$ cat config.mk
export PLATFORM = ihp-sg13g2
export DESIGN_NAME = uart_tx_arbiter
export DESIGN_NICKNAME = d
export VERILOG_FILES = /design/src/rtl/uart_tx_arbiter.sv
export SDC_FILE = /design/constraint.sdc
export NUM_CORES = 1
export LEC_CHECK = 0
export BUFFER_PORTS_ARGS = -buffer_cell sg13g2_buf_4
export CAP_MARGIN = 20
export CORE_UTILIZATION = 45
export CTS_CLUSTER_DIAMETER = 200
export DETAILED_ROUTE_END_ITERATION = 10
export PLACE_DENSITY = 0.8
export REMOVE_ABC_BUFFERS = 1
export SLEW_MARGIN = 15
export SYNTH_ARGS = -nofsm -noshare
export SYNTH_HDL_FRONTEND = slang
export SYNTH_SLANG_ARGS = --single-unit
$ cat constraint.sdc
create_clock -name clk -period 1.3 [get_ports clk]
set_clock_uncertainty 0.2 [all_clocks]
set_input_delay 0.26 -clock clk [delete_from_list [all_inputs] [get_ports clk]]
set_output_delay 0.26 -clock clk [all_outputs]
set_load 0.1 [all_outputs]
$ cat src/rtl/uart_tx_arbiter.sv
// Round-robin byte scheduler sharing one UART transmitter, plus the 16x oversample tick generator.
// Define UART_TX_ARB_PKT_LOCK_EN to honour req_last and keep multi-byte packets contiguous.
`timescale 1ns/1ps
module uart_tx_arbiter #(
    parameter int NUM_REQ   = 4,
    parameter int DIV_WIDTH = 16
) (
    input  logic                         clk,
    input  logic                         reset_n,
    input  logic [DIV_WIDTH-1:0]         baud_div,
    input  logic [NUM_REQ-1:0]           req_valid,
    input  logic [NUM_REQ*8-1:0]         req_data,
    input  logic [NUM_REQ-1:0]           req_last,
    output logic [NUM_REQ-1:0]           req_ready,
    output logic                         clk_enable,
    output logic                         tx_data_valid,
    output logic [7:0]                   tx_data,
    input  logic                         tx_data_ready,
    output logic [$clog2(NUM_REQ)-1:0]   grant_id,
    output logic                         busy
);

    localparam int GW = $clog2(NUM_REQ);

`ifdef UART_TX_ARB_PKT_LOCK_EN
    typedef enum logic [1:0] {IDLE, SEND, LOCK} state_t;
`else
    typedef enum logic [1:0] {IDLE, SEND} state_t;
`endif

    state_t               state_q, state_d;
    logic [DIV_WIDTH-1:0] divCnt_q, divCnt_d;
    logic                 clkEnable_q, clkEnable_d;
    logic                 txValid_q, txValid_d;
    logic [7:0]           txData_q, txData_d;
    logic [GW-1:0]        grant_q, grant_d;
    logic [GW-1:0]        rrPtr_q, rrPtr_d;
    logic                 accept;
    logic                 found;
    logic [GW-1:0]        pick;

`ifdef UART_TX_ARB_PKT_LOCK_EN
    logic                 last_q, last_d;
`else
    logic                 unusedLast;
    assign unusedLast = ^req_last;
`endif

    function automatic logic [GW-1:0] wrapAdd(input logic [GW-1:0] base, input int offset);
        int sum;
        sum = int'(base) + offset;
        if (sum >= NUM_REQ) sum = sum - NUM_REQ;
        return GW'(sum);
    endfunction

    // The tick is registered so it is guaranteed low while reset is held, even with baud_div = 0.
    always_comb begin
        clkEnable_d = 1'b0;
        divCnt_d    = divCnt_q + 1'b1;
        if (divCnt_q >= baud_div) begin
            clkEnable_d = 1'b1;
            divCnt_d    = '0;
        end
    end

    always_comb begin
        found = 1'b0;
        pick  = rrPtr_q;
        for (int i = 0; i < NUM_REQ; i++) begin
            if (!found && req_valid[wrapAdd(rrPtr_q, i)]) begin
                found = 1'b1;
                pick  = wrapAdd(rrPtr_q, i);
            end
        end
    end

    assign accept = txValid_q && tx_data_ready && clkEnable_q;

    always_comb begin
        state_d   = state_q;
        txValid_d = txValid_q;
        txData_d  = txData_q;
        grant_d   = grant_q;
        rrPtr_d   = rrPtr_q;
        req_ready = '0;
`ifdef UART_TX_ARB_PKT_LOCK_EN
        last_d    = last_q;
`endif
        unique case (state_q)
            IDLE: begin
                if (found) begin
                    req_ready[pick] = 1'b1;
                    txData_d        = req_data[{pick, 3'b000} +: 8];
                    txValid_d       = 1'b1;
                    grant_d         = pick;
`ifdef UART_TX_ARB_PKT_LOCK_EN
                    last_d          = req_last[pick];
`endif
                    state_d         = SEND;
                end
            end
            SEND: begin
                if (accept) begin
                    txValid_d = 1'b0;
`ifdef UART_TX_ARB_PKT_LOCK_EN
                    if (last_q) begin
                        rrPtr_d = wrapAdd(grant_q, 1);
                        state_d = IDLE;
                    end else begin
                        state_d = LOCK;
                    end
`else
                    rrPtr_d = wrapAdd(grant_q, 1);
                    state_d = IDLE;
`endif
                end
            end
`ifdef UART_TX_ARB_PKT_LOCK_EN
            // Mid-packet: only the owner may continue, everyone else waits for its last byte.
            LOCK: begin
                if (req_valid[grant_q]) begin
                    req_ready[grant_q] = 1'b1;
                    txData_d           = req_data[{grant_q, 3'b000} +: 8];
                    txValid_d          = 1'b1;
                    last_d             = req_last[grant_q];
                    state_d            = SEND;
                end
            end
`endif
            default: state_d = IDLE;
        endcase
    end

    always_ff @(posedge clk or negedge reset_n) begin
        if (!reset_n) begin
            state_q     <= IDLE;
            divCnt_q    <= '0;
            clkEnable_q <= 1'b0;
            txValid_q   <= 1'b0;
            txData_q    <= '0;
            grant_q     <= '0;
            rrPtr_q     <= '0;
`ifdef UART_TX_ARB_PKT_LOCK_EN
            last_q      <= 1'b0;
`endif
        end else begin
            state_q     <= state_d;
            divCnt_q    <= divCnt_d;
            clkEnable_q <= clkEnable_d;
            txValid_q   <= txValid_d;
            txData_q    <= txData_d;
            grant_q     <= grant_d;
            rrPtr_q     <= rrPtr_d;
`ifdef UART_TX_ARB_PKT_LOCK_EN
            last_q      <= last_d;
`endif
        end
    end

    assign clk_enable    = clkEnable_q;
    assign tx_data_valid = txValid_q;
    assign tx_data       = txData_q;
    assign grant_id      = grant_q;
    assign busy          = (state_q != IDLE);

endmodule

# After elaboration in Yosys (flattened, before gate mapping)
# Cells that the tools add are included.
# op_classes
reduce_logical	16
n_addsub	10
magnitude_cmp	12
n_eq_ne	3
shift	1
mux	33
# op_table
op	count
32-bit by 6-bit variable part select with 8-bit output	1
2-bit 2-to-1 mux	11
16-bit by 1-bit adder with 16-bit output (second input constant)	1
16-bit >= comparator	1
16-bit 2-to-1 mux	1
2-bit by 3-bit < comparator with 1-bit output (second input constant)	5
3-bit >= comparator (second input constant)	4
1-bit 2-to-1 mux	12
2-bit by 1-bit subtractor with 2-bit output (second input constant)	5
1-bit binary-select mux with 2-bit select	4
4-bit 2-to-1 mux	2
2-bit by 1-bit adder with 3-bit output (second input constant)	2
2-bit by 2-bit adder with 3-bit output (second input constant)	2
1-bit logical AND	6
2-bit AND reduction	3
2-bit != test (second input constant)	2
2-bit one-hot mux with 2 select lines	1
2-bit nonzero test	2
2-bit by 3-bit >= comparator with 1-bit output (second input constant)	1
1-bit logical NOT	3
3-bit AND reduction	1
1-bit demux with 2-bit select	1
2-bit by 1-bit == test with 1-bit output (second input constant)	1
2-bit by 1-bit >= comparator with 1-bit output (second input constant)	1
other kinds (2)	2
# totals
elab_cells	82
in_bits	59
ff_bits	32

# Logic depth before layout (Yosys ltp)
# Gate-level depths: netlist (run 1).
# logic_depth
depth_word	20
depth_mapped	8
ltp_nobuf	6

# Worst setup path before layout (run 1)
# OpenSTA, ideal clock, no wires.
# synth_timing
path_kind	input to output
startpoint	in req_valid[0]
endpoint	out req_ready[0]
n_path_buf	1
slack_ns	-0.816
path_stages	5
arrival_ns	1.656
path_cell_list	nor2b_1 -> a21o_1 -> o21ai_1 -> buf_2 -> nor3_1
# synth_between
elab_chain_cells	18
# synth_rtl
item	line	rtl
start: declaration	11	input logic [NUM_REQ-1:0] req_valid,
1-bit binary-select mux with 2-bit select	70	if (!found && req_valid[wrapAdd(rrPtr_q, i)]) begin
1-bit 2-to-1 mux (not written as such)	70	
1-bit 2-to-1 mux	70	
1-bit logical NOT	70	
1-bit logical AND	70	
1-bit 2-to-1 mux	70	
1-bit logical NOT	70	
1-bit logical AND	70	
(+2 left out)	n/a	
1-bit logical AND	70	
2-bit 2-to-1 mux	70	
2-bit by 3-bit < comparator with 1-bit output (not written as such) or 2-bit by 1-bit >= comparator with 1-bit output (tied branches)	92	req_ready[pick] = 1'b1;
1-bit logical AND (not written as such)	92	
1-bit 2-to-1 mux (not written as such)	92	
1-bit demux with 2-bit select	92	
4-bit 2-to-1 mux *	91	if (found) begin
4-bit 2-to-1 mux *	89	unique case (state_q)
end: declaration	14	output logic [NUM_REQ-1:0] req_ready,
# Mark *: on every way between the ends. The rest lies on a longest branch, timed or not. The select of a mux whose other input is x is not followed.

# Final worst setup path (run 1)
# layout_timing
startpoint	reg rrPtr_q[0]
endpoint	out req_ready[1]
# layout_between
elab_chain_cells	20
# layout_rtl
item	line	rtl
start: declaration	37	logic [GW-1:0] rrPtr_q, rrPtr_d;
start signal: assignment	153	rrPtr_q <= rrPtr_d;
parallel branches: the longest is 18 deep, another holds 2-bit by 1-bit adder with 3-bit output	n/a	
4-bit 2-to-1 mux *	91	
4-bit 2-to-1 mux *	89	
# Mark *: on every way between the ends. The select of a mux whose other input is x is not followed.

==> results.toml, run 1 <==
[status]
status = "complete, but fails checks"
violations = "setup timing"

[power]
power_frac_seq_pct = 43.0
pwr-share-clk_pct = 11.1
swShare_pct = 34.04
p_per_area_nw_per_um2 = 804.0
comb_power_share_pct = 45.9
p_int_w = 0.002814
switchingPower_w = 0.001453
p_leak_nw = 161.6
ir_drop_v = 0.005947

[sta]
layout_setup_ws_ns = -0.3676
hold_viol_final = 0
slew_viol_final = 0
fin_crit_ns = 1.668
drv_fanout = 0
worstMarginPinSlew_ns = 0.2230
fin_hold_ws_ns = 0.04493
timing.final.crit_share_pct = 128.3
setup-violations-final = 19
clock.fmax_ghz = 0.5997
rsz0062_at_grt = "true"
fin_setup_tns_ns = -3.651
slew_headroom_pct = 91.11

[placement]
dp.final_hpwl_um = 6160
port_buffers = 71
dp_cells = 334
dp_slack_ns = -0.2767
gp_congestion = 0.6238

[clocking]
cts_buffers = 9
cts-root-buf = "buf_4"
htreeDepth = 3
clk_latency_ns = 0.21
cts_tree = "built"
clock_path_buffers = 2
clk_pin_slew_ns = 0.04
clock_sinks = 30

[finish]
multiInputGateArea_um2 = 1843
drive_gt1_share_pct = 35.83
final_common_cell = "buf_4"
stdcell_count = 360
diodes = 0
fillerInstances = 341
area_growth_syn_to_layout_pct = 55.42
final_cell_mix = "76 x buf_4, 57 x buf_1, 24 x dfrbpq_1"
seqCellArea_um2 = 1481
final_nets = 419

[detailed_routing]
drt-metal2-wl_um = 4034
vias_per_cell = 5.394
routedWlPerCell_um = 22.76
wl_metal3_um = 3993
wl_metal4_um = 157
drc = 0
vias = 1942
wl_um = 8194
drtIter0Drc = 80
ant_nets = 0
drt_pass1_iterations = 4

[floorplanning]
initial_utilization_pct = 47.53
io_pins = 76
core_area_um2 = 7185
taps = 0
rows = 22
die_h_um = 122.1
fp.dieW_um = 122.1
dieArea_um2 = 14910

[synth]
yosysWarnings = 1
syn_area_um2 = 3415
ys_ff_latch = 30
ys_seq_area_share_pct = 43.04
avgSynthCellArea_um2 = 15.88
ys_types = 30
syn_inst = 215
ys.flop_type = "dfrbpq_1"

[flow_run]
drv_cap = 0

[worst_hold_path]
hold_class = "in -> async"

[worst_setup_path]
critPathCaptureType = "output port"
cp_max_fo = 5
startpoint_type = "register"
cp_data_arrival_time_ns = 1.21
worstSetupPathType = "reg -> out"
cp.required_ns = 0.84

[grt]
grt_pass1_wl_um = 12200
grt_max_degree = 9
antenna_found_initial = 0
globalRouteOverflowTotal = 0
grt_use_total_pct = 7.399
first_global_vias = 1978
cells in the mapped netlist, types with 2 or more instances:
master / number / area, um2
o21ai_1: 17 / 154.2
nand2b_1: 11 / 99.79
or2_1: 6 / 54.43
a22oi_1: 8 / 86.79
xnor2_1: 13 / 188.7
mux2_1: 17 / 308.4
nor3_1: 3 / 27.22
nor2_1: 21 / 152.4
a21oi_1: 5 / 45.36
inv_1: 21 / 114.3
nand4_1: 5 / 54.43
xor2_1: 7 / 101.6
a221oi_1: 5 / 72.58
nor4_1: 3 / 32.66
buf_2: 2 / 18.14
nand3_1: 8 / 72.58
dfrbpq_1: 30 / 1470
a21o_1: 3 / 38.10
and2_1: 4 / 36.29
buf_8: 2 / 47.17
nand2_1: 8 / 58.06
nor2b_1: 7 / 63.50
nand3b_1: 2 / 25.40
registers in the layout, summed over array words and instances, names as in the netlist:
signal and flops:
divCnt_q 16, grant_id 2, clk_enable 1, tx_data 8, rrPtr_q 2, tx_data_valid 1
power groups by stage:
stage	logic [W]	clock network (W)	registers (W)
2_1_floorplan	0.000609	0	0.00233
3_3_place_gp	0.00172	0	0.00182
3_5_place_dp	0.00176	0	0.00183
4_1_cts	0.00188	0.000482	0.00183
5_1_grt	0.00206	0.000522	0.00186
6_report	0.00196	0.000472	0.00184
through the flow:
step / total power (W) / instance area, um2 / util, %
after floorplan: 0.002936 / 3328 / -
after global placement: 0.003549 / 4850 / 67.50
after detailed placement: 0.003582 / 4850 / 67.50
after CTS: 0.004193 / 5195 / 72.30
after global routing: 0.004451 / 5307 / 73.86
final: 0.004267 / 5307 / 73.86
critical path, cell delays in order, from the launching register on:
cell      delay [ns]
dfrbpq_2        0.22
nor2b_2         0.04
or2_1           0.10
a221oi_1        0.19
and2_2          0.18
nor2b_2         0.13
buf_8           0.12
final timing paths:
check,startpoint,to,slack [ns],cells after the start
setup / recovery,rrPtr_q[0],req_ready[1],-0.37,6
hold reg to reg,tx_data[0],tx_data[0],0.10,2
max in group asynchronous,reset_n,clk_enable,0.57,2
setup reg to reg,rrPtr_q[1],tx_data[6],-0.30,10
min in group clk,tx_data_ready,rrPtr_q[0],0.10,3
hold / removal,reset_n,tx_data[4],0.04,1
layout make-up:
cell class | count | area share [%]
Timing Repair Buffer | 140 | 32.41
Clock inverter | 2 | 0.2051
Inverter | 22 | 2.291
Multi-Input combinational cell | 157 | 34.74
Clock buffer | 9 | 2.462
Sequential cell | 30 | 27.90
timing repair:
item                                    CTS  global route
endpoints found under the hold margin     0             0
setup buffers                            12             6
pin swaps                                29            21
resized for setup                        30            15
hold buffers                              0             0
endpoints found under the setup margin   30            30
routing by layer:
layer / share of wire (%) / global-route usage (%) / vias up
Metal3: 49 / 12.87 / 38
Metal5: 0.11 / 0 / -
Metal4: 1.9 / 0.06400 / 2
Metal1: - / - / 1051
Metal2: 49 / 17.12 / 851
logic make-up (layout without fill, tap and decap cells):
group | count (synthesis) | in the layout | share of synthesized area, %
multiplexers | 17 | 17 | 9.034
flip-flops | 30 | 30 | 43.04
AO/OA/AOI/OAI | 39 | 39 | 12.05
AND/OR/NAND/NOR | 81 | 81 | 21.26
buffers and inverters | 28 | 173 | 6.111
XOR/XNOR | 20 | 20 | 8.502
Power figures use the tool's default switching activity.
==> run 2, diff against run 1 <==
--- a/config.mk
+++ b/config.mk
@@ -5,12 +5,13 @@
 export SDC_FILE = /design/constraint.sdc
 export NUM_CORES = 1
 export LEC_CHECK = 0
+export ABC_AREA = 1
 export BUFFER_PORTS_ARGS = -buffer_cell sg13g2_buf_4
 export CAP_MARGIN = 20
 export CORE_UTILIZATION = 45
 export CTS_CLUSTER_DIAMETER = 200
 export DETAILED_ROUTE_END_ITERATION = 10
-export PLACE_DENSITY = 0.8
+export PLACE_DENSITY = 0.79
 export REMOVE_ABC_BUFFERS = 1
 export SLEW_MARGIN = 15
 export SYNTH_ARGS = -nofsm -noshare
==> run 2 against run 1 <==
The flow still finishes with violations (setup timing). Sequential power about the same. Global-route usage up 1.3 points. Register-to-register slack worse by 0.35 ns. Combinational power grew 120%. Critical endpoint is now req_ready[0].
==> results.toml, run 2 <==
[flow_run]
drv_cap = 0

[synth]
synth_top_area_share_pct = 39.96
netlist_top_cells_count = "52 x nand2_1, 37 x nand3_1, 37 x nor2_1"
ys.flop_type = "dfrbpq_1"
avgSynthCellArea_um2 = 12.81
syn_area_um2 = 3678
ys_types = 25
synthMostInstantiatedCell = "nand2_1"
syn_inst = 287
ys_seq_area_share_pct = 39.96
ys_ff_latch = 30
synthDominantAreaCellType = "dfrbpq_1"
yosysWarnings = 1
synthTopCellsByArea = "dfrbpq_1 40%, nand2_1 10%, nand3_1 9.1%"

[finish]
seqCellArea_um2 = 1477
diodes = 0
final_common_cell = "buf_1"
largest_reg_flops = 16
top_register = "divCnt_q"
multiInputGateArea_um2 = 2088
area_growth_syn_to_layout_pct = 63.15
final_nets = 536
fillerInstances = 341
final_cell_mix = "88 x buf_1, 79 x buf_4, 37 x nand3_1"
design_area_um2 = 6000
stdcell_count = 477
drive_gt1_share_pct = 35.01

[detailed_routing]
drc = 0
drtIter0Drc = 110
vias_per_cell = 5.180
wl_metal3_um = 3441
wl_metal4_um = 363
drt_pass1_iterations = 4
wl_um = 9587
routedWlPerCell_um = 20.10
ant_nets = 0
drt-metal2-wl_um = 5781
vias = 2471

[status]
violations = "setup timing"
status = "complete, but fails checks"

[placement]
dp_cells = 418
dp.final_hpwl_um = 7131
dp_slack_ns = -0.5517
place_area_um2 = 5164
port_buffers = 71
gp_congestion = 0.4820

[worst_setup_path]
worstSetupPathType = "reg -> out"
critPathCaptureType = "output port"
r2r_start = "rrPtr_q[0]"
crit_slowest_cell = "dfrbpq_2"
cp_max_fo = 4
startpoint_type = "register"
startpoint = "rrPtr_q[0]"
cp_cell_sequence = "xnor2_1 > buf_2 > nand2_2 > o21ai_1 > nand3_1 > nand2_2 > xnor2_1 > buf_2 > nor3_2 > buf_8"
cp_data_arrival_time_ns = 1.56
slowest_delay_ns = 0.23
cp.required_ns = 0.84

[power]
ir_drop_v = 0.01400
p_leak_nw = 166.2
p_per_area_nw_per_um2 = 1109
total_power_w = 0.006657

[clocking]
cts_tree = "built"
cts_buffers = 9
clock_path_buffers = 2
htreeDepth = 3
cts-root-buf = "buf_4"
cts_hold_buf = 0
clock_sinks = 30
clk_pin_slew_ns = 0.04
clk_latency_ns = 0.22

[floorplanning]
dieArea_um2 = 15730
core_area_um2 = 7804
taps = 0
rows = 23
io_pins = 76
fp.dieW_um = 125.4
die_h_um = 125.4
initial_utilization_pct = 47.13

[sta]
hold_viol_final = 0
slew_headroom_pct = 91.36
setup-violations-final = 32
timing.final.crit_share_pct = 155.3
layout_setup_ws_ns = -0.7187
clock.fmax_ghz = 0.4954
slew_viol_final = 0
worstMarginPinSlew_ns = 0.2166
rsz0062_at_grt = "true"
drv_fanout = 0
fin_crit_ns = 2.019

[grt]
globalRouteOverflowTotal = 0
grt_max_degree = 9
grt_pass1_wl_um = 15450
grt_use_total_pct = 8.728
antenna_found_initial = 0
first_global_vias = 2511

[worst_hold_path]
hold_class = "in -> async"
## run 2: cell types whose count changed after synthesis, sizes merged, moves of 4 or more
cell	previous run	this run
mux2	17	0
a21oi	6	16
a221oi	5	1
o21ai	17	12
nor2	21	44
or2	7	0
nand3	8	37
nand2	8	54
nor4	4	0
nand4	5	1
nor2b	7	15
inv	22	32
xor2	7	1
and2	4	0
## run 2: routing by layer
layer / vias to the layer above / global-route usage, % / part of all wire (%)
Metal2: 1080 / 25.14 / 60
Metal3: 66 / 11.55 / 36
Metal5: - / 0 / 0
Metal4: 0 / 0 / 3.8
Metal1: 1325 / - / -
## run 2: final cells by class
cell class / instances / share of cell area (%)
repair buffers: 188 / 35.02
multi-input cells: 216 / 34.80
flip-flops and latches: 30 / 24.61
inverters: 32 / 3.205
clock buffers: 9 / 2.177
clock inverters: 2 / 0.1814
## run 2: cell families (layout without fill, tap and decap cells)
| family | after synthesis | count (layout) | synth area share [%] |
|---|---|---|---|
| AND/OR/NAND/NOR | 162 | 162 | 36.26 |
| buffers and inverters | 41 | 231 | 7.203 |
| AO/OA/AOI/OAI | 37 | 37 | 9.860 |
| flip-flops | 30 | 30 | 39.96 |
| XOR/XNOR | 17 | 17 | 6.710 |
## run 2: worst paths after layout
kind                                endpoint  slack [ns]  depth (start not counted)
min in group clk                  rrPtr_q[0]        0.09                          3
worst max register to register    tx_data[1]       -0.65                         15
worst max-delay path            req_ready[0]       -0.72                         10
worst min register to register    tx_data[5]        0.12                          2
worst min-delay path             divCnt_q[8]        0.05                          1
max in group asynchronous         tx_data[0]        0.57                          2
## run 2: critical path: cells and delay by family (launching register included)
family                    cells  cell delay, ns
AOI/OAI and AO/OA             1            0.06
xor gates and xnor gates      2            0.27
buffers and inverters         3            0.37
DFF                           1            0.23
and+or+nand+nor               4            0.41
## run 2: stage by stage
step	setup TNS, ns	hold WS (ns)	util, %
final	-13.10	0.04584	76.89
after global routing	-16.95	0.02864	76.89
after CTS	-11.42	0.03707	75.61
after detailed placement	-12.09	0.1080	66.17
after global placement	-10.43	0.1014	66.17
after floorplan	-15.87	0.08366	-
## run 2: power breakdown
group / switching [W] / total, W / internal, W
Combinational: 0.00247 / 0.00434 / 0.00186
Sequential: 0.000146 / 0.00185 / 0.00170
Clock: 0.000217 / 0.000474 / 0.000257
## run 2: repair_timing
action                     CTS  global route
setup endpoints to repair   32            32
resized for setup           58            18
pin swaps                   24            25
setup buffers               58             7
==> run 3, diff against run 2 <==
--- a/config.mk
+++ b/config.mk
@@ -12,7 +12,6 @@
 export CTS_CLUSTER_DIAMETER = 200
 export DETAILED_ROUTE_END_ITERATION = 10
 export PLACE_DENSITY = 0.79
-export REMOVE_ABC_BUFFERS = 1
 export SLEW_MARGIN = 15
 export SYNTH_ARGS = -nofsm -noshare
 export SYNTH_HDL_FRONTEND = slang
==> run 3 against run 2 <==
The flow still finishes with violations (setup timing). Fmax rose by 1.4%. Design area rose by 0.45%. Setup slack better by 0.028 ns. Clock power grew 13%. Utilization increased by 0.35 points. Largest power group unchanged. Highest routed layer unchanged.
==> results.toml, run 3 (synthesis results as in run 2) <==
[status]
status = "complete, but fails checks"
violations = "setup timing"

[worst_hold_path]
hold_class = "in -> async"

[power]
comb_power_share_pct = 65.8
p_leak_nw = 168.1
swShare_pct = 41.71
power_frac_seq_pct = 26.4
ir_drop_v = 0.01681
switchingPower_w = 0.002898
p_per_area_nw_per_um2 = 1153
p_int_w = 0.004051
pwr-share-clk_pct = 7.7
total_power_w = 0.006949

[detailed_routing]
wl_metal3_um = 3741
vias_per_cell = 5.262
ant_nets = 0
wl_um = 9823
drc = 0
drtIter0Drc = 159
vias = 2489
drt_pass1_iterations = 4
drt-metal2-wl_um = 5633
routedWlPerCell_um = 20.77
wl_metal4_um = 448

[grt]
use_metal4_pct = 0.3332
globalRouteOverflowTotal = 0
grt_max_degree = 9
grt.busiest_layer = "Metal2"
first_global_vias = 2516
metal2_usage_pct = 23.54
grt_pass1_wl_um = 15490
grt_use_total_pct = 8.728
antenna_found_initial = 0
grt_util_metal3_pct = 12.50

[sta]
timing.final.crit_share_pct = 153.1
drv_fanout = 0
slew_headroom_pct = 90.12
slew_viol_final = 0
setup-violations-final = 32
hold_viol_final = 0
fin_crit_ns = 1.991
clock.fmax_ghz = 0.5023
worstMarginPinSlew_ns = 0.2478
layout_setup_ws_ns = -0.6908
rsz0062_at_grt = "true"
fin_hold_ws_ns = 0.04697
fin_setup_tns_ns = -12.48

[floorplanning]
io_pins = 76
core_area_um2 = 7804
fp.dieW_um = 125.4
taps = 0
initial_utilization_pct = 47.13
dieArea_um2 = 15730
rows = 23
die_h_um = 125.4

[flow_run]
drv_cap = 0

[worst_setup_path]
reg2reg_depth = 16
cp.required_ns = 0.84
cp_num_cells = 11
cp_cell_sequence = "buf_1 > nand2_1 > nand3_1 > nand2_2 > nor2b_2 > nand3_1 > nand2_2 > xnor2_1 > buf_2 > nor3_2 > buf_8"
startpoint_type = "register"
crit_slowest_cell = "dfrbpq_2"
r2r_start = "rrPtr_q[0]"
critPathCaptureType = "output port"
cp_data_arrival_time_ns = 1.53
rrSetupSlack_ns = -0.60
worstSetupPathType = "reg -> out"
crit_family = "simple AND/OR/NAND/NOR gates"
worst-path-buf-inv = 3
cp_max_fo = 5
slowest_delay_ns = 0.22
rr_endpoint = "tx_data[1]"

[finish]
drive_gt1_share_pct = 35.31
final_nets = 527
final_common_cell = "buf_1"
top_register = "divCnt_q"
final_cell_mix = "86 x buf_1, 78 x buf_4, 37 x nand2_1, 37 x nand3_1, 29 x inv_1"
diodes = 0
stdcell_count = 473
fillerInstances = 337
largest_reg_flops = 16
area_growth_syn_to_layout_pct = 63.89

[placement]
dp_slack_ns = -0.5246
dp_cells = 427
dp.final_hpwl_um = 7183
gp_congestion = 0.5531
port_buffers = 71

[clocking]
clock_path_buffers = 2
cts-root-buf = "buf_4"
clock_sinks = 30
cts_buffers = 9
htreeDepth = 3
clk_latency_ns = 0.22
clk_pin_slew_ns = 0.04
cts_tree = "built"

[synth]
synth_fp_nets = 346
-- run 3: layout make-up --
class	count	area [um2]	area share, %
clock inverter	2	10.89	0.1806
timing repair buffer	179	2070	34.35
sequential	30	1477	24.50
multi-input combinational	216	2101	34.86
inverter	32	201.4	3.341
clock buffer	14	166.9	2.769
-- run 3: power by group through the flow --
stage               clock (W)  sequential (W)  combinational (W)
finish               0.000537         0.00184            0.00458
global route         0.000586         0.00186            0.00496
CTS                  0.000544         0.00183            0.00413
detailed placement          0         0.00183            0.00353
global placement            0         0.00183            0.00347
floorplan                   0         0.00238            0.00189
-- run 3: worst max path at each step --
stage	from	endpoint	slack (ns)
CTS	rrPtr_q[0]	req_ready[1]	-0.63
detailed placement	req_valid[2]	req_ready[2]	-0.52
floorplan	rrPtr_q[0]	req_ready[0]	-0.71
global placement	req_valid[2]	tx_data[2]	-0.46
global route	rrPtr_q[0]	req_ready[0]	-0.86
finish	rrPtr_q[0]	req_ready[0]	-0.69
-- run 3: per-layer routing --
layer   share of wire [%]  vias up
Metal5                  0        -
Metal3                 38       74
Metal1                  -     1320
Metal4                4.6        0
Metal2                 57     1095
-- run 3: per-stage QoR --
step                cell area [um2]  util (%)
floorplan                      3807         -
global placement               5311     68.05
detailed placement             5311     68.05
CTS                            5919     75.84
global route                   6027     77.24
finish                         6027     77.24
-- run 3: what timing repair did --
| action | CTS | global route |
|---|---|---|
| hold buffers | 0 | 0 |
| setup endpoints to repair | 32 | 32 |
| resized for setup | 43 | 18 |
| setup buffers | 32 | 9 |
| pin swaps | 22 | 13 |
